This run uses the ASAP7 PDK with modified .lib files. The gates' delay, capacitance and power values were changed, so the results differ from those of the original ASAP7. The other PDK files (.lef, .gds, wire RC) are unchanged.

$ cat src/rtl/hsync_decoder_if.sv
// hsync_decoder_if: incoming HSYNC and the timing signals regenerated by hsync_decoder.
// The slave modport is the decoder's view; master is the source/consumer side.
interface hsync_decoder_if;
    logic       hsync_in;
    logic       locked;
    logic       line_start;
    logic       display_en;
    logic [9:0] pixel_x;
    logic       pixel_strobe;
    logic       sync_err;

    modport master (
        output hsync_in,
        input  locked, line_start, display_en, pixel_x, pixel_strobe, sync_err
    );

    modport slave (
        input  hsync_in,
        output locked, line_start, display_en, pixel_x, pixel_strobe, sync_err
    );
endinterface

$ cat src/rtl/hsync_decoder.sv
// hsync_decoder: measures an active-low HSYNC stream, locks to the line timing and regenerates display_en/pixel_x/pixel_strobe.
// Define HSYNC_INPUT_SYNC_EN to pass hsync_in through a 2-flop synchronizer (asynchronous sources).
module hsync_decoder #(
    parameter int SYNC_LEN   = 384,
    parameter int BP_LEN     = 192,
    parameter int DISP_LEN   = 2560,
    parameter int FP_LEN     = 64,
    parameter int TOL        = 4,
    parameter int PIX_DIV    = 4,
    parameter int LOCK_LINES = 2
) (
    input logic            clk,
    input logic            reset,
    hsync_decoder_if.slave bus
);

    typedef enum logic [2:0] {SEARCH, SYNC, BACK, DISP, FRONT} state_t;

    localparam int HIGH_LEN = BP_LEN + DISP_LEN + FP_LEN;
    localparam int PW       = (PIX_DIV > 1) ? $clog2(PIX_DIV) : 1;
    localparam int GW       = $clog2(LOCK_LINES + 1);

    localparam logic [11:0]   CNT_MAX   = 12'hfff;
    localparam logic [11:0]   SYNC_MIN  = 12'(SYNC_LEN - TOL);
    localparam logic [11:0]   SYNC_MAX  = 12'(SYNC_LEN + TOL);
    localparam logic [11:0]   HIGH_MIN  = 12'(HIGH_LEN - TOL);
    localparam logic [11:0]   HIGH_MAX  = 12'(HIGH_LEN + TOL);
    localparam logic [11:0]   BP_END    = 12'(BP_LEN);
    localparam logic [11:0]   DISP_END  = 12'(DISP_LEN);
    localparam logic [11:0]   FRONT_MAX = 12'(FP_LEN + TOL);
    localparam logic [9:0]    X_MAX     = 10'(DISP_LEN / PIX_DIV - 1);
    localparam logic [PW-1:0] PHASE_MAX = PW'(PIX_DIV - 1);
    localparam logic [GW-1:0] GOOD_MAX  = GW'(LOCK_LINES);

    logic          hs_src;
    logic          hs;
    logic          hs_prev;
    logic          fall;
    logic          rise;
    state_t        state;
    state_t        state_next;
    logic [11:0]   wcnt;
    logic [11:0]   pcnt;
    logic [11:0]   pcnt_next;
    logic [GW-1:0] good_cnt;
    logic [GW-1:0] good_next;
    logic [PW-1:0] phase;
    logic [PW-1:0] phase_next;
    logic [9:0]    pixel_x;
    logic [9:0]    x_next;
    logic          err_next;
    logic          start_next;
    logic          strobe_next;
    logic          in_disp_next;
    logic          locked;
    logic          line_start;
    logic          display_en;
    logic          pixel_strobe;
    logic          sync_err;

`ifdef HSYNC_INPUT_SYNC_EN
    logic sync_1;
    logic sync_2;

    always_ff @(posedge clk) begin
        if (reset) begin
            sync_1 <= 1'b1;
            sync_2 <= 1'b1;
        end else begin
            sync_1 <= bus.hsync_in;
            sync_2 <= sync_1;
        end
    end

    assign hs_src = sync_2;
`else
    assign hs_src = bus.hsync_in;
`endif

    // Reset to the idle-high level so leaving reset never fakes an edge.
    always_ff @(posedge clk) begin
        if (reset) begin
            hs      <= 1'b1;
            hs_prev <= 1'b1;
        end else begin
            hs      <= hs_src;
            hs_prev <= hs;
        end
    end

    assign fall = hs_prev & ~hs;
    assign rise = ~hs_prev & hs;

    always_comb begin
        state_next = state;
        err_next   = 1'b0;
        start_next = 1'b0;
        good_next  = good_cnt;
        case (state)
            SEARCH: begin
                if (fall) state_next = SYNC;
            end
            SYNC: begin
                if (rise) begin
                    if (wcnt >= SYNC_MIN && wcnt <= SYNC_MAX) begin
                        state_next = BACK;
                    end else begin
                        err_next   = 1'b1;
                        state_next = SEARCH;
                    end
                end else if (wcnt > SYNC_MAX) begin
                    err_next   = 1'b1;
                    state_next = SEARCH;
                end
            end
            BACK: begin
                if (fall) begin
                    err_next   = 1'b1;
                    state_next = SYNC;
                end else if (pcnt == BP_END) begin
                    state_next = DISP;
                end
            end
            DISP: begin
                if (fall) begin
                    err_next   = 1'b1;
                    state_next = SYNC;
                end else if (pcnt == DISP_END) begin
                    state_next = FRONT;
                end
            end
            FRONT: begin
                // Checking the fall before the timeout gives the edge priority.
                if (fall) begin
                    state_next = SYNC;
                    if (wcnt >= HIGH_MIN && wcnt <= HIGH_MAX) begin
                        start_next = 1'b1;
                        good_next  = (good_cnt == GOOD_MAX) ? good_cnt : good_cnt + GW'(1);
                    end else begin
                        err_next = 1'b1;
                    end
                end else if (pcnt > FRONT_MAX) begin
                    err_next   = 1'b1;
                    state_next = SEARCH;
                end
            end
            default: state_next = SEARCH;
        endcase
        if (err_next) good_next = '0;
    end

    // Pixel outputs are computed from the next state so they line up with the registered state.
    always_comb begin
        pcnt_next    = (state_next != state) ? 12'd1 :
                       ((pcnt == CNT_MAX) ? pcnt : pcnt + 12'd1);
        in_disp_next = (state_next == DISP);
        phase_next   = '0;
        x_next       = '0;
        strobe_next  = 1'b0;
        if (in_disp_next) begin
            if (state == DISP) begin
                phase_next = (phase == PHASE_MAX) ? '0 : phase + PW'(1);
            end
            strobe_next = (phase_next == '0);
            if (state == DISP) begin
                x_next = (strobe_next && pixel_x != X_MAX) ? pixel_x + 10'd1 : pixel_x;
            end
        end
    end

    always_ff @(posedge clk) begin
        if (reset) begin
            state        <= SEARCH;
            wcnt         <= '0;
            pcnt         <= '0;
            good_cnt     <= '0;
            phase        <= '0;
            pixel_x      <= '0;
            locked       <= 1'b0;
            line_start   <= 1'b0;
            display_en   <= 1'b0;
            pixel_strobe <= 1'b0;
            sync_err     <= 1'b0;
        end else begin
            state        <= state_next;
            pcnt         <= pcnt_next;
            good_cnt     <= good_next;
            phase        <= phase_next;
            pixel_x      <= x_next;
            locked       <= (good_next == GOOD_MAX);
            line_start   <= start_next;
            display_en   <= in_disp_next & (good_next == GOOD_MAX);
            pixel_strobe <= strobe_next;
            sync_err     <= err_next;
            if (fall || rise) begin
                wcnt <= 12'd1;
            end else if (wcnt != CNT_MAX) begin
                wcnt <= wcnt + 12'd1;
            end
        end
    end

    assign bus.locked       = locked;
    assign bus.line_start   = line_start;
    assign bus.display_en   = display_en;
    assign bus.pixel_x      = pixel_x;
    assign bus.pixel_strobe = pixel_strobe;
    assign bus.sync_err     = sync_err;

endmodule

$ cat src/flat_wrapper.sv
// flat-port wrapper written by rule: the top's interface ports become plain ports
module hsync_decoder_flat 
#(
    parameter int SYNC_LEN   = 384,
    parameter int BP_LEN     = 192,
    parameter int DISP_LEN   = 2560,
    parameter int FP_LEN     = 64,
    parameter int TOL        = 4,
    parameter int PIX_DIV    = 4,
    parameter int LOCK_LINES = 2
)
  (clk, reset, bus_hsync_in, bus_locked, bus_line_start, bus_display_en, bus_pixel_x, bus_pixel_strobe, bus_sync_err);
  hsync_decoder_if bus_i ();
  input logic clk;
  input logic reset;
  input wire logic [$bits(bus_i.hsync_in)-1:0] bus_hsync_in;
  output wire logic [$bits(bus_i.locked)-1:0] bus_locked;
  output wire logic [$bits(bus_i.line_start)-1:0] bus_line_start;
  output wire logic [$bits(bus_i.display_en)-1:0] bus_display_en;
  output wire logic [$bits(bus_i.pixel_x)-1:0] bus_pixel_x;
  output wire logic [$bits(bus_i.pixel_strobe)-1:0] bus_pixel_strobe;
  output wire logic [$bits(bus_i.sync_err)-1:0] bus_sync_err;
  assign bus_i.hsync_in = bus_hsync_in;
  assign bus_locked = bus_i.locked;
  assign bus_line_start = bus_i.line_start;
  assign bus_display_en = bus_i.display_en;
  assign bus_pixel_x = bus_i.pixel_x;
  assign bus_pixel_strobe = bus_i.pixel_strobe;
  assign bus_sync_err = bus_i.sync_err;
  hsync_decoder #(.SYNC_LEN(SYNC_LEN), .BP_LEN(BP_LEN), .DISP_LEN(DISP_LEN), .FP_LEN(FP_LEN), .TOL(TOL), .PIX_DIV(PIX_DIV), .LOCK_LINES(LOCK_LINES)) u_core (.clk(clk), .reset(reset), .bus(bus_i));
endmodule
$ cat config.mk
export PLATFORM = asap7
export DESIGN_NAME = hsync_decoder_flat
export DESIGN_NICKNAME = d
export VERILOG_FILES = /design/src/rtl/hsync_decoder_if.sv /design/src/rtl/hsync_decoder.sv /design/src/flat_wrapper.sv
export SDC_FILE = /design/constraint.sdc
export NUM_CORES = 1
export LEC_CHECK = 0
export BC_NLDM_LIB_FILES = /design/modified/asap7sc7p5t_AO_RVT_FF_nldm_211120.lib /design/modified/asap7sc7p5t_INVBUF_RVT_FF_nldm_220122.lib /design/modified/asap7sc7p5t_OA_RVT_FF_nldm_211120.lib /design/modified/asap7sc7p5t_SIMPLE_RVT_FF_nldm_211120.lib /design/modified/asap7sc7p5t_SEQ_RVT_FF_nldm_220123.lib
export BUFFER_PORTS_ARGS = -buffer_cell BUFx2_ASAP7_75t_R
export CORE_AREA = 1.2 1.2 9.3 9.5
export CORNER = BC
export CTS_CLUSTER_DIAMETER = 15
export DETAILED_ROUTE_END_ITERATION = 10
export DIE_AREA = 0 0 10.5 10.7
export PLACE_DENSITY = 0.78
export SLEW_MARGIN = 15
export SYNTH_ARGS = -nofsm -noshare
export SYNTH_HDL_FRONTEND = slang
export SYNTH_SLANG_ARGS = --single-unit
export TNS_END_PERCENT = 20
$ cat constraint.sdc
# times in ps, capacitances in fF
create_clock -name clk -period 330 [get_ports clk]
set_input_delay 16.5 -clock clk [delete_from_list [all_inputs] [get_ports clk]]
set_output_delay 16.5 -clock clk [all_outputs]
set_load 10 [all_outputs]
$ cat asap7_excerpts/config.mk
# From asap7/config.mk (excerpt)
# A value set with ?= is a default, which the design's own settings replace.
export DONT_USE_CELLS          = *x1p*_ASAP7* *xp*_ASAP7*
export DONT_USE_CELLS          += SDF* ICG*
export IO_PLACER_H             ?= M4
export IO_PLACER_V             ?= M5
export MIN_ROUTING_LAYER       ?= M2
export MIN_CLK_ROUTING_LAYER   ?= M4
export MAX_ROUTING_LAYER       ?= M7
$ cat asap7_excerpts/tech.lef
# From asap7/lef/asap7_tech_1x_201209.lef (excerpt)
LAYER M2
  TYPE ROUTING ;
  DIRECTION HORIZONTAL ;
  WIDTH 0.018 ;
  PITCH 0.045 0.036 ;
END M2
LAYER M3
  TYPE ROUTING ;
  DIRECTION VERTICAL ;
  PITCH 0.036 ;
  WIDTH 0.018 ;
END M3
LAYER M4
  TYPE ROUTING ;
  DIRECTION HORIZONTAL ;
  PITCH 0.048 ;
  WIDTH 0.024 ;
END M4
LAYER M5
  TYPE ROUTING ;
  DIRECTION VERTICAL ;
  PITCH 0.048 ;
  WIDTH 0.024 ;
END M5
LAYER M6
  TYPE ROUTING ;
  DIRECTION HORIZONTAL ;
  PITCH 0.064 ;
  WIDTH 0.032 ;
END M6
LAYER M7
  TYPE ROUTING ;
  DIRECTION VERTICAL ;
  PITCH 0.064 ;
  WIDTH 0.032 ;
  TYPE ROUTING ;
  DIRECTION VERTICAL ;
END M7
# From asap7/lef/asap7sc7p5t_28_R_1x_220121a.lef (excerpt)
SITE asap7sc7p5t
  CLASS CORE ;
  SIZE 0.054 BY 0.270 ;
END asap7sc7p5t
$ cat asap7_excerpts/setRC.tcl
# From asap7/setRC.tcl (excerpt)
# kohm/um and fF/um, for estimates until the routed wires are extracted.
set_layer_rc -layer M2 -resistance 4.62311E-02 -capacitance 1.84542E-01
set_layer_rc -layer M3 -resistance 3.63251E-02 -capacitance 1.53955E-01
set_layer_rc -layer M4 -resistance 2.03083E-02 -capacitance 1.89434E-01
set_layer_rc -layer M5 -resistance 1.93005E-02 -capacitance 1.71593E-01
set_layer_rc -layer M6 -resistance 1.18619E-02 -capacitance 1.76146E-01
set_layer_rc -layer M7 -resistance 1.25311E-02 -capacitance 1.47030E-01
set_wire_rc -signal -resistance 3.23151E-02 -capacitance 1.73323E-01
set_wire_rc -clock -resistance 5.13971E-02 -capacitance 1.44549E-01
$ cat asap7_excerpts/modified/cells.lib
/* Modified .lib (not the original ASAP7 values) */
/* Excerpt of the modified library that the flow read. Cells: for some kinds of gate, the type with
   the most instances after synthesis of the first run. Some cells of the worst setup path after
   layout of the first run are included. Some of that path's arcs have their delay table, with only
   the index points near the path's slews and loads. Further tables are examples, with their first
   few index points only. Units and nominal conditions, the same in each file, are given once. Other
   cells, attributes and tables are omitted. */
/* /design/modified/asap7sc7p5t_AO_RVT_FF_nldm_211120.lib (modified) */
library (asap7sc7p5t_AO_RVT_FF_nldm_211120) {
  delay_model : table_lookup;
  capacitive_load_unit (1,ff);
  leakage_power_unit : "1pW";
  time_unit : "1ps";
  voltage_unit : "1V";
  nom_voltage : 0.77;
  lu_table_template (delay_template_7x7_x1) {
    variable_1 : input_net_transition;
    variable_2 : total_output_net_capacitance;
  }
  cell (AO21x1_ASAP7_75t_R) {
    area : 0.08748;
    leakage_power () {
      value : 50.0292;
    }
    pin (Y) {
      direction : output;
      function : "(A1 * A2) + (B)";
      max_capacitance : 46.08;
      timing () {
        related_pin : "A1";
        timing_sense : positive_unate;
        timing_type : combinational;
        cell_rise (delay_template_7x7_x1) {
          index_1 ("5, 10, 20");
          index_2 ("0.72, 1.44, 2.88");
          values ( \
            "13.5361, 16.0332, 20.5059", \
            "14.4999, 17.0011, 21.4678", \
            "16.0956, 18.6426, 23.1569" \
          );
        }
      }
    }
    pin (A1) {
      direction : input;
      capacitance : 0.76881;
    }
    pin (A2) {
      direction : input;
      capacitance : 0.786375;
    }
    pin (B) {
      direction : input;
      capacitance : 0.786734;
    }
  }
}
/* /design/modified/asap7sc7p5t_INVBUF_RVT_FF_nldm_220122.lib (modified) */
library (asap7sc7p5t_INVBUF_RVT_FF_nldm_211120) {
  lu_table_template (delay_template_7x7_x1) {
    variable_1 : input_net_transition;
    variable_2 : total_output_net_capacitance;
  }
  cell (BUFx3_ASAP7_75t_R) {
    area : 0.08748;
    leakage_power () {
      value : 126.551;
    }
    pin (Y) {
      direction : output;
      function : "A";
      max_capacitance : 92.16;
      timing () {
        related_pin : "A";
        timing_sense : positive_unate;
        timing_type : combinational;
        cell_rise (delay_template_7x7_x1) {
          index_1 ("5, 10");
          index_2 ("1.44, 2.88, 5.76");
          values ( \
            "11.4831, 13.138, 16.0068", \
            "12.9965, 14.6298, 17.4878" \
          );
        }
      }
    }
    pin (A) {
      direction : input;
      capacitance : 0.658837;
    }
  }
  cell (INVx1_ASAP7_75t_R) {
    area : 0.04374;
    leakage_power () {
      value : 16.3081;
    }
    pin (Y) {
      direction : output;
      function : "!A";
      max_capacitance : 46.08;
      timing () {
        related_pin : "A";
        timing_sense : negative_unate;
        timing_type : combinational;
        cell_rise (delay_template_7x7_x1) {
          index_1 ("5, 10");
          index_2 ("0.72, 1.44");
          values ( \
            "5.3025, 7.31871", \
            "6.81146, 9.03558" \
          );
        }
      }
    }
    pin (A) {
      direction : input;
      capacitance : 0.74525;
    }
  }
}
/* /design/modified/asap7sc7p5t_OA_RVT_FF_nldm_211120.lib (modified) */
library (asap7sc7p5t_OA_RVT_FF_nldm_211120) {
  lu_table_template (delay_template_7x7_x1) {
    variable_1 : input_net_transition;
    variable_2 : total_output_net_capacitance;
  }
  cell (OA211x2_ASAP7_75t_R) {
    area : 0.11664;
    leakage_power () {
      value : 80.2051;
    }
    pin (Y) {
      direction : output;
      function : "(A1 * B * C) + (A2 * B * C)";
      max_capacitance : 92.16;
      timing () {
        related_pin : "A2";
        timing_sense : positive_unate;
        timing_type : combinational;
        cell_rise (delay_template_7x7_x1) {
          index_1 ("10, 20");
          index_2 ("1.44, 2.88, 5.76");
          values ( \
            "21.7219, 24.8116, 29.9729", \
            "24.7809, 27.8496, 32.9747" \
          );
        }
      }
    }
    pin (A1) {
      direction : input;
      capacitance : 0.503284;
    }
    pin (A2) {
      direction : input;
      capacitance : 0.53049;
    }
    pin (B) {
      direction : input;
      capacitance : 0.406426;
    }
    pin (C) {
      direction : input;
      capacitance : 0.415953;
    }
  }
}
/* /design/modified/asap7sc7p5t_SIMPLE_RVT_FF_nldm_211120.lib (modified) */
library (asap7sc7p5t_SIMPLE_RVT_FF_nldm_250407) {
  lu_table_template (delay_template_7x7) {
    variable_1 : input_net_transition;
    variable_2 : total_output_net_capacitance;
  }
  power_lut_template (power_template_7x7) {
    variable_1 : input_transition_time;
    variable_2 : total_output_net_capacitance;
  }
  cell (AND2x2_ASAP7_75t_R) {
    area : 0.08748;
    pin (Y) {
      direction : output;
      function : "(A * B)";
      max_capacitance : 92.16;
      timing () {
        related_pin : "B";
        timing_sense : positive_unate;
        timing_type : combinational;
        cell_rise (delay_template_7x7) {
          index_1 ("40, 80, 160");
          index_2 ("1.44, 2.88, 5.76");
          values ( \
            "32.19, 35.8871, 42.2708", \
            "38.8411, 42.6059, 49.0377", \
            "46.7882, 50.8698, 57.4667" \
          );
        }
      }
    }
    pin (A) {
      direction : input;
      capacitance : 0.695598;
    }
    pin (B) {
      direction : input;
      capacitance : 0.709724;
    }
  }
  cell (AND2x4_ASAP7_75t_R) {
    area : 0.1458;
    pin (Y) {
      direction : output;
      function : "(A * B)";
      max_capacitance : 184.32;
      timing () {
        related_pin : "B";
        timing_sense : positive_unate;
        timing_type : combinational;
        cell_rise (delay_template_7x7) {
          index_1 ("20, 40, 80");
          index_2 ("2.88, 5.76");
          values ( \
            "26.2225, 29.8574", \
            "31.0816, 34.7672", \
            "37.4126, 41.1336" \
          );
        }
      }
    }
    pin (A) {
      direction : input;
      capacitance : 1.3878;
    }
    pin (B) {
      direction : input;
      capacitance : 1.33738;
    }
  }
  cell (AND3x1_ASAP7_75t_R) {
    area : 0.08748;
    cell_leakage_power : 34.1756;
    leakage_power () {
      value : 34.1756;
    }
    pin (Y) {
      direction : output;
      function : "(A * B * C)";
      max_capacitance : 46.08;
      timing () {
        related_pin : "A";
        timing_sense : positive_unate;
        timing_type : combinational;
        cell_rise (delay_template_7x7) {
          index_1 ("10, 20, 40");
          index_2 ("0.72, 1.44");
          values ( \
            "25.1034, 28.8611", \
            "28.7776, 32.555", \
            "33.7267, 37.5419" \
          );
        }
      }
      internal_power () {
        related_pin : "C";
        rise_power (power_template_7x7) {
          index_1 ("5, 10, 20");
          index_2 ("0.72, 1.44, 2.88");
          values ( \
            "0.220896, 0.226895, 0.234134", \
            "0.214383, 0.220317, 0.227578", \
            "0.208339, 0.212221, 0.21869" \
          );
        }
      }
    }
    pin (A) {
      direction : input;
      capacitance : 0.803586;
    }
    pin (B) {
      direction : input;
      capacitance : 0.75331;
    }
    pin (C) {
      direction : input;
      capacitance : 0.793863;
    }
  }
  cell (AND3x4_ASAP7_75t_R) {
    area : 0.20412;
    pin (Y) {
      direction : output;
      function : "(A * B * C)";
      max_capacitance : 184.32;
      timing () {
        related_pin : "A";
        timing_sense : positive_unate;
        timing_type : combinational;
        cell_rise (delay_template_7x7) {
          index_1 ("40, 80");
          index_2 ("2.88, 5.76");
          values ( \
            "39.218, 43.5705", \
            "46.9126, 51.2524" \
          );
        }
      }
    }
    pin (A) {
      direction : input;
      capacitance : 1.33487;
    }
    pin (B) {
      direction : input;
      capacitance : 1.28007;
    }
    pin (C) {
      direction : input;
      capacitance : 1.32371;
    }
  }
  cell (AND5x2_ASAP7_75t_R) {
    area : 0.2916;
    pin (Y) {
      direction : output;
      function : "(A * B * C * D * E)";
      max_capacitance : 368.64;
      timing () {
        related_pin : "E";
        timing_sense : positive_unate;
        timing_type : combinational;
        cell_rise (delay_template_7x7) {
          index_1 ("5, 10, 20");
          index_2 ("5.76, 11.52");
          values ( \
            "52.0554, 65.2311", \
            "53.2405, 66.4213", \
            "55.0276, 68.208" \
          );
        }
      }
    }
    pin (A) {
      direction : input;
      capacitance : 1.33655;
    }
    pin (B) {
      direction : input;
      capacitance : 1.27748;
    }
    pin (C) {
      direction : input;
      capacitance : 1.31658;
    }
    pin (D) {
      direction : input;
      capacitance : 1.27562;
    }
    pin (E) {
      direction : input;
      capacitance : 1.26121;
    }
  }
  cell (NAND2x1_ASAP7_75t_R) {
    area : 0.08748;
    cell_leakage_power : 32.8603;
    leakage_power () {
      value : 32.8603;
    }
    pin (Y) {
      direction : output;
      function : "(!A) + (!B)";
      max_capacitance : 46.08;
      timing () {
        related_pin : "A";
        timing_sense : negative_unate;
        timing_type : combinational;
        cell_rise (delay_template_7x7) {
          index_1 ("5, 10");
          index_2 ("0.72, 1.44, 2.88");
          values ( \
            "7.67739, 9.65963, 13.5128", \
            "9.30004, 11.2941, 15.1735" \
          );
        }
      }
    }
    pin (A) {
      direction : input;
      capacitance : 0.960292;
    }
    pin (B) {
      direction : input;
      capacitance : 0.961689;
    }
  }
  cell (NOR2x1_ASAP7_75t_R) {
    area : 0.08748;
    cell_leakage_power : 22.019;
    leakage_power () {
      value : 22.019;
    }
    pin (Y) {
      direction : output;
      function : "(!A * !B)";
      max_capacitance : 46.08;
      timing () {
        related_pin : "A";
        timing_sense : negative_unate;
        timing_type : combinational;
        cell_rise (delay_template_7x7) {
          index_1 ("5, 10");
          index_2 ("0.72, 1.44");
          values ( \
            "11.395, 14.5675", \
            "13.4417, 16.7155" \
          );
        }
      }
    }
    pin (A) {
      direction : input;
      capacitance : 1.13302;
    }
    pin (B) {
      direction : input;
      capacitance : 1.14836;
    }
  }
  cell (OR3x1_ASAP7_75t_R) {
    area : 0.08748;
    cell_leakage_power : 66.9822;
    leakage_power () {
      value : 66.9822;
    }
    pin (Y) {
      direction : output;
      function : "(A) + (B) + (C)";
      max_capacitance : 46.08;
      timing () {
        related_pin : "A";
        timing_sense : positive_unate;
        timing_type : combinational;
        cell_rise (delay_template_7x7) {
          index_1 ("5, 10");
          index_2 ("0.72, 1.44");
          values ( \
            "10.385, 12.5487", \
            "11.8479, 14.0144" \
          );
        }
      }
      internal_power () {
        related_pin : "C";
        rise_power (power_template_7x7) {
          index_1 ("5, 10");
          index_2 ("0.72, 1.44, 2.88");
          values ( \
            "0.196402, 0.202829, 0.208105", \
            "0.191513, 0.196624, 0.202677" \
          );
        }
      }
    }
    pin (A) {
      direction : input;
      capacitance : 0.679843;
    }
    pin (B) {
      direction : input;
      capacitance : 0.637714;
    }
    pin (C) {
      direction : input;
      capacitance : 0.672119;
    }
  }
  cell (XOR2x2_ASAP7_75t_R) {
    area : 0.16038;
    cell_leakage_power : 97.7864;
    leakage_power () {
      value : 97.7864;
    }
    pin (Y) {
      direction : output;
      function : "(A * !B) + (!A * B)";
      max_capacitance : 92.16;
      timing () {
        related_pin : "A";
        timing_sense : non_unate;
        timing_type : combinational;
        cell_rise (delay_template_7x7) {
          index_1 ("5, 10");
          index_2 ("1.44, 2.88, 5.76");
          values ( \
            "39.9005, 44.3661, 51.9678", \
            "42.4351, 46.9078, 54.5079" \
          );
        }
      }
    }
    pin (A) {
      direction : input;
      capacitance : 0.975909;
    }
    pin (B) {
      direction : input;
      capacitance : 1.06011;
    }
  }
}
/* /design/modified/asap7sc7p5t_SEQ_RVT_FF_nldm_220123.lib (modified) */
library (asap7sc7p5t_SEQ_RVT_FF_nldm_220123) {
  lu_table_template (delay_template_7x7) {
    variable_1 : input_net_transition;
    variable_2 : total_output_net_capacitance;
  }
  power_lut_template (passive_power_template_7x1) {
    variable_1 : input_transition_time;
  }
  cell (DFFHQNx1_ASAP7_75t_R) {
    area : 0.2916;
    leakage_power () {
      value : 103.982;
    }
    pin (QN) {
      direction : output;
      function : "IQN";
      max_capacitance : 46.08;
      timing () {
        related_pin : "CLK";
        timing_sense : non_unate;
        timing_type : rising_edge;
        cell_rise (delay_template_7x7) {
          index_1 ("20, 40");
          index_2 ("2.88, 5.76, 11.52, 23.04");
          values ( \
            "49.9376, 59.694, 76.768, 109.301", \
            "53.9073, 63.6625, 80.7363, 113.273" \
          );
        }
      }
    }
    pin (CLK) {
      direction : input;
      capacitance : 0.558551;
      internal_power () {
        when : "(!D * !QN)";
        fall_power (passive_power_template_7x1) {
          index_1 ("5, 10");
          values ( \
            "0.569352, 0.564756" \
          );
        }
      }
    }
    pin (D) {
      direction : input;
      capacitance : 0.664844;
    }
    ff (IQN,IQNN) {
      clocked_on : "CLK";
      next_state : "!D";
    }
  }
}
(results with the modified .lib)
; ---- Use of the excerpt's cells after synthesis of the first run
[synth_cell_usage]
columns = cell, count, total_area_um2
row1 = DFFHQNx1, 48, 13.997
row2 = INVx1, 34, 1.487
row3 = AND3x1, 19, 1.662
row4 = OR3x1, 18, 1.575
row5 = AND2x2, 17, 1.487
row6 = NAND2x1, 17, 1.487
row7 = NOR2x1, 12, 1.050
row8 = AO21x1, 11, 0.962
row9 = OA211x2, 10, 1.166
row10 = XOR2x2, 8, 1.283
row11 = AND3x4, 5, 1.021
row12 = BUFx3, 5, 0.437
row13 = AND5x2, 1, 0.292
row14 = AND2x4, 1, 0.146
row15 = other types (25), 85, 9.987
row16 = all cells, 291, 38.039

; ---- Cell delays on the worst setup path of the routed design of the first run
; Loads are pin plus wire capacitance. Wire resistance can move a delay away from a plain table lookup.
[layout_path_start]
path_kind = reg2reg
launch_clk_at_ps = 40.4
[layout_path_arcs]
columns = cell, arc, edges, wire_delay_in_ps, input_transition_ps, load_fF, cell_delay_ps
row1 = DFFHQNx1, CLK -> QN, rise -> rise, 0.0, 34.1, 6.12, 63.4
row2 = AND2x2, B -> Y, rise -> rise, 0.5, 48.2, 3.34, 38.2
row3 = AND2x4, B -> Y, rise -> rise, 0.2, 21.7, 3.32, 27.1
row4 = AND3x1, A -> Y, rise -> rise, 0.3, 13.5, 1.32, 29.5
row5 = OA211x2, A2 -> Y, rise -> rise, 0.1, 18.3, 2.36, 26.1
row6 = AND5x2, E -> Y, rise -> rise, 0.3, 15.0, 11.33, 65.9
row7 = AND3x4, A -> Y, rise -> rise, 2.3, 63.2, 0.72, 40.4
[layout_capture]
t_arrival_ps = 334.7
required_time_ps = 362.8
path_slack_ps = 28.1

(results with the modified .lib)
==> run summary, run 1 <==
YOSYS
---------------------------------------------------------------------------------
Netlist area before placement                                            38.0 um2
Fraction of synthesized cell area taken by the top area cell type           36.8%
Synth warnings                                                                  1
Synthesized area per cell                                               0.131 um2
Seq/Total Area, Yosys                                                       36.8%
Ys flop type                                                             DFFHQNx1
Top area cells in the synthesized netlist                            DFFHQNx1 37%, AND3x1 4.4%, OR3x1 4.1%
Post-synthesis sequential element count                                        48
FFs w/ async S/R, synth                                                        0%
Synth cell types                                                               39
Net count after synthesis                                                     294
Synthesized instance count                                                    291
Library cell occupying the most area in the post-synthesis netlist       DFFHQNx1

FLOW RUN
---------------------------------------------------------------------------------
Max Cap Violations                                                              0

SETUP PATH
---------------------------------------------------------------------------------
Crit path arrival time                                                     335 ps
Reg-to-Reg Start                                                     u_core.state[1]$_SDFF_PP0_
Class of the most critical setup path                                register to register
Worst Setup Start Kind                                                   register
Worst setup EP type                                                      register
Crit path from                                                       u_core.state[1]$_SDFF_PP0_
WP data required                                                           363 ps
Highest fanout seen on the critical path                                       11

CELLS AND AREA
---------------------------------------------------------------------------------
Fraction of final layout cells sized beyond drive strength 1                35.4%
Number of diodes                                                                0
Final Instance Area                                                      41.2 um2
Final net count                                                               316
Commonest cells after routing, fill and taps aside                   48 x DFFHQNx1, 34 x INVx1, 26 x BUFx2
Most common cell after layout, fill and taps aside                       DFFHQNx1
Synth-to-layout area growth                                                 8.43%
Final core utilization                                                      63.3%

RUN STATUS
---------------------------------------------------------------------------------
Outcome                                                              finished clean

DIE
---------------------------------------------------------------------------------
Die width                                                                 10.5 um
Boundary pin count                                                             18
Std-Cell Rows                                                                  30
Die height                                                                10.7 um
Total Die Area                                                            112 um2
Initial Utilization                                                         58.4%
Core Area                                                                65.2 um2

STA
---------------------------------------------------------------------------------
Max Clock Freq                                                           3.31 GHz
Unrepaired setup endpoints after global routing                                no
Final Hold Fails                                                                0
Clock Skew                                                                5.03 ps
Min Tclk post-route                                                        302 ps
Final number of setup-violating endpoints                                       0
Max Slew Vio Count                                                              0
Worst Tran Pin Value                                                      87.0 ps
Crit share post-route                                                       91.5%
Setup TNS                                                                    0 ps
Worst max-slew margin expressed relative to the limit                       72.8%

GLOBAL ROUTE
---------------------------------------------------------------------------------
Vias in the first global route                                               2392
Leftover overflow at the end of global routing                                  0
Pin count of the biggest net entering global routing                           16
Wire length of the first global-routing pass                              1020 um
All-layer global routing usage                                              6.76%

DRT
---------------------------------------------------------------------------------
Final routed wire length divided by cell count                            1.57 um
Detailed-route wire length                                                 588 um
DRC Markers                                                                     0
Via total after detailed routing                                             2511
Via-per-instance ratio                                                       6.71
Iter 0 DRT Violations                                                          85
DRT antenna net count                                                           0
DR pass1 iterations                                                             2

CLOCK TREE
---------------------------------------------------------------------------------
TritonCTS clock tree                                                         done
H-Tree Level Count                                                              2
Buffer depth of the longest clock path                                          2
Clock tree root buffer cell                                                 BUFx2
Number of CTS-inserted buffers                                                  5
Number of gates resized after cts                                               0
Clock-pin slew on the worst setup and hold paths                            36 ps
Clk Latency, worst-skew pair                                                43 ps
Clock tree sinks                                                               48

PWR
---------------------------------------------------------------------------------
Power density relative to cell area                                   7330 nW/um2
Peak VDD IR                                                               1.82 mV
Lkg Pwr                                                                   18.2 nW

PLACEMENT
---------------------------------------------------------------------------------
Count of port buffers added during placement                                   17
Post-DP HPWL                                                               449 um
Placed standard-cell area                                                40.4 um2
Routability cong.                                                           0.555

HOLD PATH
---------------------------------------------------------------------------------
Hold/Removal Path Class                                              input port to register
Startpoint of the lowest-slack hold path                                    reset

[worst paths after layout]
kind	endpoint	slack, ps	depth (start not counted)
setup / recovery	u_core.pcnt[4]$_SDFFE_PP0N_	28	6
hold / removal	u_core.pcnt[0]$_SDFFE_PP0P_	2	3
hold reg to reg	u_core.hs_prev$_SDFF_PP1_	44	1
setup reg to reg	u_core.pcnt[4]$_SDFFE_PP0N_	28	6
[sequential cells by signal (all words and copies together) (netlist names)]
signal and cells:
u_core.wcnt 12, u_core.hs_prev 1, u_core.bus.sync_err 1, u_core.bus.display_en 1, u_core.bus.pixel_x 10, u_core.bus.locked 1, u_core.pcnt 12, u_core.state 3
u_core.good_cnt 2, u_core.bus.line_start 1, u_core.phase 2, u_core.hs 1, u_core.bus.pixel_strobe 1
[power breakdown]
group | internal, W | switching, W
Combinational | 0.00000937 | 0.0000189
Clock | 0.0000174 | 0.0000795
Sequential | 0.000173 | 0.00000421
[synthesized netlist by cell type (2+ instances only)]
| cell type | n |
|---|---|
| OR4x1 | 9 |
| OAI21x1 | 8 |
| NOR2x1 | 12 |
| OR4x2 | 2 |
| OR2x2 | 5 |
| AND2x2 | 17 |
| DFFHQNx1 | 48 |
| OR5x1 | 5 |
| NAND3x1 | 3 |
| AND5x1 | 2 |
| AND3x2 | 7 |
| OA21x2 | 7 |
| AOI21x1 | 4 |
| AND4x1 | 10 |
| NAND2x1 | 17 |
| AND3x1 | 19 |
| BUFx2 | 4 |
| AO21x1 | 11 |
| XOR2x2 | 8 |
| INVx1 | 34 |
| OA211x2 | 10 |
| BUFx6f | 2 |
| BUFx3 | 5 |
| AND3x4 | 5 |
| OR3x1 | 18 |
| XNOR2x2 | 6 |
[stage by stage]
step	setup WS [ps]	total power (W)	cells	hold slack, ps
2_1_floorplan	50.2	0.000210	291	21.1
3_3_place_gp	33.2	0.000211	362	32.5
3_5_place_dp	29.7	0.000211	362	32.7
4_1_cts	27.7	0.000304	374	0.0523
5_1_grt	20.1	0.000311	374	0.579
6_report	28.1	0.000302	374	1.88
[routing by layer]
| layer | wire length [um] | GRT usage (%) |
|---|---|---|
| M3 | 282 | 13.7 |
| M7 | 0 | 0 |
| M5 | 7 | 1.44 |
| M4 | 37 | 1.72 |
| M2 | 260 | 15.8 |
| M6 | 0 | 0 |
[layout make-up]
| cell class | count | area, um2 |
|---|---|---|
| timing repair buffer | 29 | 2.23 |
| fill | 373 | 23.9 |
| tap | 60 | 1.75 |
| clock inverter | 3 | 0.219 |
| inverter | 34 | 1.49 |
| clock buffer | 5 | 0.365 |
| multi-input combinational | 195 | 21.2 |
| sequential | 48 | 14.0 |
[repair_timing]
action                     4_1_cts  5_1_grt
hold endpoints to repair         5        0
hold buffers                     4        0
setup endpoints to repair        0        0
setup buffers                    0        0
[cells by family after synthesis]
| logic type | share of synthesized area [%] |
|---|---|
| buffers and inverters | 7.47 |
| and+or+nand+nor | 35.6 |
| AOI/OAI and AO/OA | 14.2 |
| DFF | 36.8 |
| xor gates and xnor gates | 5.90 |
[worst max-delay path, stage by stage (launching register included)]
cell and delay (ps):
DFFHQNx1 63, AND2x2 38, AND2x4 27, AND3x1 29, OA211x2 26, AND5x2 66
AND3x4 40
No activity file was read; power rests on OpenSTA's default activity.
==> inputs of run 2 (changes only) <==
--- a/config.mk
+++ b/config.mk
@@ -7,14 +7,16 @@
 export LEC_CHECK = 0
 export BC_NLDM_LIB_FILES = /design/modified/asap7sc7p5t_AO_RVT_FF_nldm_211120.lib /design/modified/asap7sc7p5t_INVBUF_RVT_FF_nldm_220122.lib /design/modified/asap7sc7p5t_OA_RVT_FF_nldm_211120.lib /design/modified/asap7sc7p5t_SIMPLE_RVT_FF_nldm_211120.lib /design/modified/asap7sc7p5t_SEQ_RVT_FF_nldm_220123.lib
 export BUFFER_PORTS_ARGS = -buffer_cell BUFx2_ASAP7_75t_R
-export CORE_AREA = 1.2 1.2 9.3 9.5
+export CELL_PAD_IN_SITES_DETAIL_PLACEMENT = 1
+export CELL_PAD_IN_SITES_GLOBAL_PLACEMENT = 1
+export CORE_AREA = 1 1 10 10.2
 export CORNER = BC
 export CTS_CLUSTER_DIAMETER = 15
 export DETAILED_ROUTE_END_ITERATION = 10
-export DIE_AREA = 0 0 10.5 10.7
-export PLACE_DENSITY = 0.78
+export DIE_AREA = 0 0 11 11.2
+export PLACE_DENSITY = 0.79
 export SLEW_MARGIN = 15
 export SYNTH_ARGS = -nofsm -noshare
 export SYNTH_HDL_FRONTEND = slang
 export SYNTH_SLANG_ARGS = --single-unit
-export TNS_END_PERCENT = 20
+export TNS_END_PERCENT = 5
(results with the modified .lib)
==> run summary, run 2 (synthesized netlist as in run 1, its figures left out) <==
PWR
---------------------------------------------------------------------------
Peak VDD IR                                                         2.66 mV
Total internal power                                             0.000201 W
Switching power                                                  0.000107 W
Relative contribution of sequential cells to total power              57.5%
Clock share of power                                                  33.3%
Combinational cell fraction of total power                             9.2%
Switch share                                                          34.8%
Power density relative to cell area                             7470 nW/um2
Lkg Pwr                                                             17.8 nW

RUN STATUS
---------------------------------------------------------------------------
Outcome                                                        finished clean

SETUP PATH
---------------------------------------------------------------------------
Worst setup EP type                                                register
Endpoint of the worst setup timing path                        u_core.pcnt[7]$_SDFFE_PP0N_
Reg2reg setup slack                                                   22 ps
Worst Reg2Reg Path Length in Cells                                        6
WP data required                                                     363 ps
Sequence of cells on the critical path                         AND2x2, AND2x4, AND3x1, OA211x2, AND5x2, AND3x4
CP peak stage delay                                                   67 ps
Crit path arrival time                                               341 ps
Worst-path cell with the longest stage delay                         AND5x2
Worst flop-to-flop path endpoint                               u_core.pcnt[7]$_SDFFE_PP0N_
Worst Setup Start Kind                                             register
Highest fanout seen on the critical path                                 11
Class of the most critical setup path                          register to register
Crit path from                                                 u_core.state[1]$_SDFF_PP0_
Reg-to-Reg Start                                               u_core.state[1]$_SDFF_PP0_

STA
---------------------------------------------------------------------------
Final number of setup-violating endpoints                                 0
Worst Hold Slack                                                    1.27 ps
Unrepaired setup endpoints after global routing                          no
Worst Tran Pin Value                                                89.8 ps
Setup TNS                                                              0 ps
Max Clock Freq                                                     3.24 GHz
Clock Skew                                                          5.26 ps
Worst max-slew margin expressed relative to the limit                 71.9%
Max Slew Vio Count                                                        0
Crit share post-route                                                 93.4%
Setup slack after layout                                            21.8 ps
Final Hold Fails                                                          0
Min Tclk post-route                                                  308 ps

CLOCK TREE
---------------------------------------------------------------------------
Number of CTS-inserted buffers                                            5
Clock tree root buffer cell                                           BUFx2
Post-CTS setup buffer count                                               0
Buffer depth of the longest clock path                                    2
Clock tree sinks                                                         48
Clock-pin slew on the worst setup and hold paths                      38 ps
TritonCTS clock tree                                                   done
H-Tree Level Count                                                        2
Clk Latency, worst-skew pair                                          44 ps

FLOW RUN
---------------------------------------------------------------------------
Max Cap Violations                                                        0

DIE
---------------------------------------------------------------------------
Die width                                                             11 um
Boundary pin count                                                       18
Total Die Area                                                      123 um2
Initial Utilization                                                   47.6%
Core Area                                                          79.9 um2
Die height                                                          11.2 um
Std-Cell Rows                                                            33

DRT
---------------------------------------------------------------------------
Detailed-route wire length                                           624 um
Via-per-instance ratio                                                 6.59
DRT antenna net count                                                     0
DRC Markers                                                               0
Iter 0 DRT Violations                                                    54
Via total after detailed routing                                       2492
DR pass1 iterations                                                       3
Final routed wire length divided by cell count                      1.65 um

CELLS AND AREA
---------------------------------------------------------------------------
Commonest cells after routing, fill and taps aside             48 x DFFHQNx1, 34 x INVx1, 27 x BUFx2
Fraction of final layout cells sized beyond drive strength 1          34.9%
Most common cell after layout, fill and taps aside                 DFFHQNx1
Final Instance Area                                                41.3 um2
Synth-to-layout area growth                                           8.55%
Number of diodes                                                          0
Largest registers ranked by flip-flop count                    u_core.pcnt x12, u_core.wcnt x12, u_core.bus.pixel_x x10
Final net count                                                         314

PLACEMENT
---------------------------------------------------------------------------
Routability cong.                                                     0.525
Placed standard-cell area                                          40.3 um2
Count of port buffers added during placement                             17
Post-DP HPWL                                                         471 um
Pre-CTS WS                                                          27.9 ps

GLOBAL ROUTE
---------------------------------------------------------------------------
All-layer global routing usage                                        6.59%
Pin count of the biggest net entering global routing                     17
Wire length of the first global-routing pass                        1080 um
Leftover overflow at the end of global routing                            0
Vias in the first global route                                         2520

HOLD PATH
---------------------------------------------------------------------------
Hold-critical path depth                                                  3
Hold/Removal Path Class                                        input port to register

==> run 2: cell types whose count changed in the layout (fill, tap and decap cells not counted) <==
cell / before / now
BUFx3: 8 / 5
BUFx2: 26 / 27
INVx2: 1 / 0
INVx3: 1 / 0
INVx4: 1 / 2
INVx5: 0 / 1
==> run 2: how the worst min path moves through the flow <==
stage	slack, ps	end	start
2_1_floorplan	21	u_core.hs$_SDFF_PP1_	bus_hsync_in
3_3_place_gp	33	u_core.hs$_SDFF_PP1_	bus_hsync_in
3_5_place_dp	33	u_core.hs$_SDFF_PP1_	bus_hsync_in
4_1_cts	0.08	u_core.pcnt[0]$_SDFFE_PP0P_	reset
5_1_grt	0.2	u_core.pcnt[0]$_SDFFE_PP0P_	reset
6_report	1	u_core.pcnt[0]$_SDFFE_PP0P_	reset
==> run 2: area by class of cell <==
cell class / count / area, um2
clock inverter: 3 / 0.277
sequential: 48 / 14.0
tap: 66 / 1.92
timing repair buffer: 27 / 2.04
clock buffer: 5 / 0.365
multi-input combinational: 195 / 21.2
fill: 560 / 38.6
inverter: 34 / 1.49
==> run 2: what timing repair did <==
item / CTS / global route
hold buffers: 5 / 0
resized for setup: 0 / 0
endpoints found under the hold margin: 6 / 0
==> run 2: layer usage <==
metal | wire length, um | up-vias | part of all wire (%) | GRT usage, %
M3 | 309 | 63 | 50 | 13.8
M4 | 32 | 9 | 5.1 | 1.85
M6 | 0 | 0 | 0 | 0
M5 | 12 | 0 | 1.9 | 2.09
M2 | 271 | 1372 | 43 | 14.1
M1 | - | 1048 | - | -
M7 | 0 | - | 0 | 0
==> run 2: critical path, delay by kind of cell (launching register included) <==
kind            cells  cell delay, ps
simple gates        5             204
flops               1              65
compound gates      1              26
==> run 2: stage by stage <==
| step | utilization (%) | instances | power, W |
|---|---|---|---|
| CTS | 51.7 | 378 | 0.000311 |
| floorplan | - | 291 | 0.000210 |
| global placement | 50.4 | 365 | 0.000211 |
| detailed placement | 50.4 | 365 | 0.000211 |
| global route | 51.7 | 378 | 0.000318 |
| finish | 51.7 | 378 | 0.000309 |
==> run 2: power by group through the flow <==
stage,combinational [W],clock [W],sequential (W)
finish,0.0000283,0.000103,0.000178
global route,0.0000297,0.000110,0.000178
CTS,0.0000284,0.000105,0.000177
detailed placement,0.0000274,0,0.000184
global placement,0.0000273,0,0.000184
floorplan,0.0000267,0,0.000183
==> inputs of run 3 (changes only) <==
--- a/config.mk
+++ b/config.mk
@@ -9,13 +9,12 @@
 export BUFFER_PORTS_ARGS = -buffer_cell BUFx2_ASAP7_75t_R
 export CELL_PAD_IN_SITES_DETAIL_PLACEMENT = 1
 export CELL_PAD_IN_SITES_GLOBAL_PLACEMENT = 1
-export CORE_AREA = 1 1 10 10.2
+export CORE_AREA = 1 1 11 9.2
 export CORNER = BC
 export CTS_CLUSTER_DIAMETER = 15
 export DETAILED_ROUTE_END_ITERATION = 10
-export DIE_AREA = 0 0 11 11.2
-export PLACE_DENSITY = 0.79
-export SLEW_MARGIN = 15
+export DIE_AREA = 0 0 12 10.2
+export PLACE_DENSITY = 0.8
 export SYNTH_ARGS = -nofsm -noshare
 export SYNTH_HDL_FRONTEND = slang
 export SYNTH_SLANG_ARGS = --single-unit
(results with the modified .lib)
==> run summary, run 3 (synthesized netlist as in run 1, its figures left out) <==
GLOBAL ROUTE
---------------------------------------------------------------------------
Vias in the first global route                                         2434
All-layer global routing usage                                        6.73%
Wire length of the first global-routing pass                        1080 um
Pin count of the biggest net entering global routing                     15
Leftover overflow at the end of global routing                            0

PWR
---------------------------------------------------------------------------
Lkg Pwr                                                             18.1 nW
Power density relative to cell area                             7280 nW/um2
Peak VDD IR                                                         2.82 mV

CELLS AND AREA
---------------------------------------------------------------------------
Final net count                                                         315
Commonest cells after routing, fill and taps aside             48 x DFFHQNx1, 34 x INVx1, 26 x BUFx2
Synth-to-layout area growth                                           8.24%
Number of diodes                                                          0
Largest registers ranked by flip-flop count                    u_core.pcnt x12, u_core.wcnt x12, u_core.bus.pixel_x x10
Post-route non-filler standard cell count                               373
Final core utilization                                                51.2%
Fraction of final layout cells sized beyond drive strength 1          35.1%
Most common cell after layout, fill and taps aside                 DFFHQNx1

DIE
---------------------------------------------------------------------------
Boundary pin count                                                       18
Die width                                                             12 um
Core Area                                                          80.5 um2
Die height                                                          10.2 um
Std-Cell Rows                                                            30
Initial Utilization                                                   47.3%
Total Die Area                                                      122 um2

PLACEMENT
---------------------------------------------------------------------------
Placed Cells incl. Taps                                                 361
Post-DP HPWL                                                         492 um
Pre-CTS WS                                                          28.0 ps
Routability cong.                                                     0.531
Count of port buffers added during placement                             17

CLOCK TREE
---------------------------------------------------------------------------
TritonCTS clock tree                                                   done
H-Tree Level Count                                                        2
Post-CTS setup buffer count                                               0
Clock-pin slew on the worst setup and hold paths                      33 ps
Clock tree sinks                                                         48
Clk Latency, worst-skew pair                                          41 ps
Buffer depth of the longest clock path                                    2
Number of CTS-inserted buffers                                            5
Clock tree root buffer cell                                           BUFx2

STA
---------------------------------------------------------------------------
Final number of setup-violating endpoints                                 0
Min Tclk post-route                                                  302 ps
Clock Skew                                                          3.68 ps
Crit share post-route                                                 91.5%
Worst Tran Pin Value                                                90.6 ps
Max Clock Freq                                                     3.31 GHz
Final Hold Fails                                                          0
Setup TNS                                                              0 ps
Worst max-slew margin expressed relative to the limit                 71.7%
Max Slew Vio Count                                                        0
Unrepaired setup endpoints after global routing                          no
Setup slack after layout                                            28.0 ps

SETUP PATH
---------------------------------------------------------------------------
Highest fanout seen on the critical path                                 11
Crit path arrival time                                               334 ps
Worst setup EP type                                                register
Worst Reg2Reg Path Length in Cells                                        6
Sequence of cells on the critical path                         AND2x2, AND2x4, AND3x1, OA211x2, AND5x2, AND3x4
Largest delay contributor family on the critical path          simple AND/OR/NAND/NOR gates
CP peak stage delay                                                   66 ps
Crit path depth                                                           6
Worst Setup Start Kind                                             register
Buf+Inv Stages, Crit Path                                                 0
Class of the most critical setup path                          register to register
Worst-path cell with the longest stage delay                         AND5x2
WP data required                                                     362 ps

DRT
---------------------------------------------------------------------------
Detailed-route wire length                                           643 um
DRC Markers                                                               0
Routed wire length on M4                                              42 um
DRT antenna net count                                                     0
Via total after detailed routing                                       2517
DR pass1 iterations                                                       3
Iter 0 DRT Violations                                                    66
M3 WL                                                                299 um
Final routed wire length divided by cell count                      1.72 um
Via-per-instance ratio                                                 6.75
M2 wire length                                                       292 um

FLOW RUN
---------------------------------------------------------------------------
Max Cap Violations                                                        0

HOLD PATH
---------------------------------------------------------------------------
Hold/Removal Path Class                                        input port to register
Hold-critical path depth                                                  3

RUN STATUS
---------------------------------------------------------------------------
Outcome                                                        finished clean

[run 3: repair_timing]
item,CTS,global route
hold buffers,4,0
resized for setup,0,0
hold endpoints to repair,3,0
[run 3: area by class of cell]
cell class | instances | area, um2
well taps | 60 | 1.75
repair buffers | 28 | 2.14
multi-input cells | 195 | 21.2
flip-flops and latches | 48 | 14.0
clock buffers | 6 | 0.481
clock inverters | 2 | 0.117
fillers | 555 | 39.3
inverters | 34 | 1.49
[run 3: metal layers]
| metal | part of all wire (%) | vias up | global-route usage, % |
|---|---|---|---|
| M5 | 1.1 | 0 | 1.51 |
| M4 | 6.5 | 10 | 1.98 |
| M1 | - | 1050 | - |
| M6 | 0 | 0 | 0 |
| M2 | 45 | 1372 | 16.1 |
| M7 | 0 | - | 0 |
| M3 | 47 | 85 | 13.1 |
[run 3: metrics by stage]
stage	hold WS (ps)	power (W)	cell area, um2
floorplan	21.1	0.000210	38.0
global placement	32.7	0.000211	40.3
detailed placement	32.6	0.000212	40.3
CTS	1.53	0.000303	41.2
global route	1.58	0.000311	41.2
finish	2.57	0.000300	41.2
[run 3: power breakdown]
part           internal [W]   total, W  switching [W]  leakage, nW
Clock             0.0000204  0.0000942      0.0000738        0.328
Sequential         0.000173   0.000177     0.00000453         5.41
Combinational    0.00000925  0.0000281      0.0000189         12.4
Total              0.000203   0.000300      0.0000972         18.1
[run 3: final timing paths]
check,startpoint,end,slack [ps]
max,u_core.state[1]$_SDFF_PP0_,u_core.pcnt[10]$_SDFFE_PP0N_,28
min,reset,u_core.state[1]$_SDFF_PP0_,3
max reg2reg,u_core.state[1]$_SDFF_PP0_,u_core.pcnt[10]$_SDFFE_PP0N_,28
min reg2reg,u_core.hs$_SDFF_PP1_,u_core.hs_prev$_SDFF_PP1_,45
[run 3: worst register-to-register path: stages (launching register included)]
cell and delay (ps):
DFFHQNx1 60, AND2x2 38, AND2x4 28, AND3x1 30
OA211x2 27, AND5x2 66, AND3x4 45
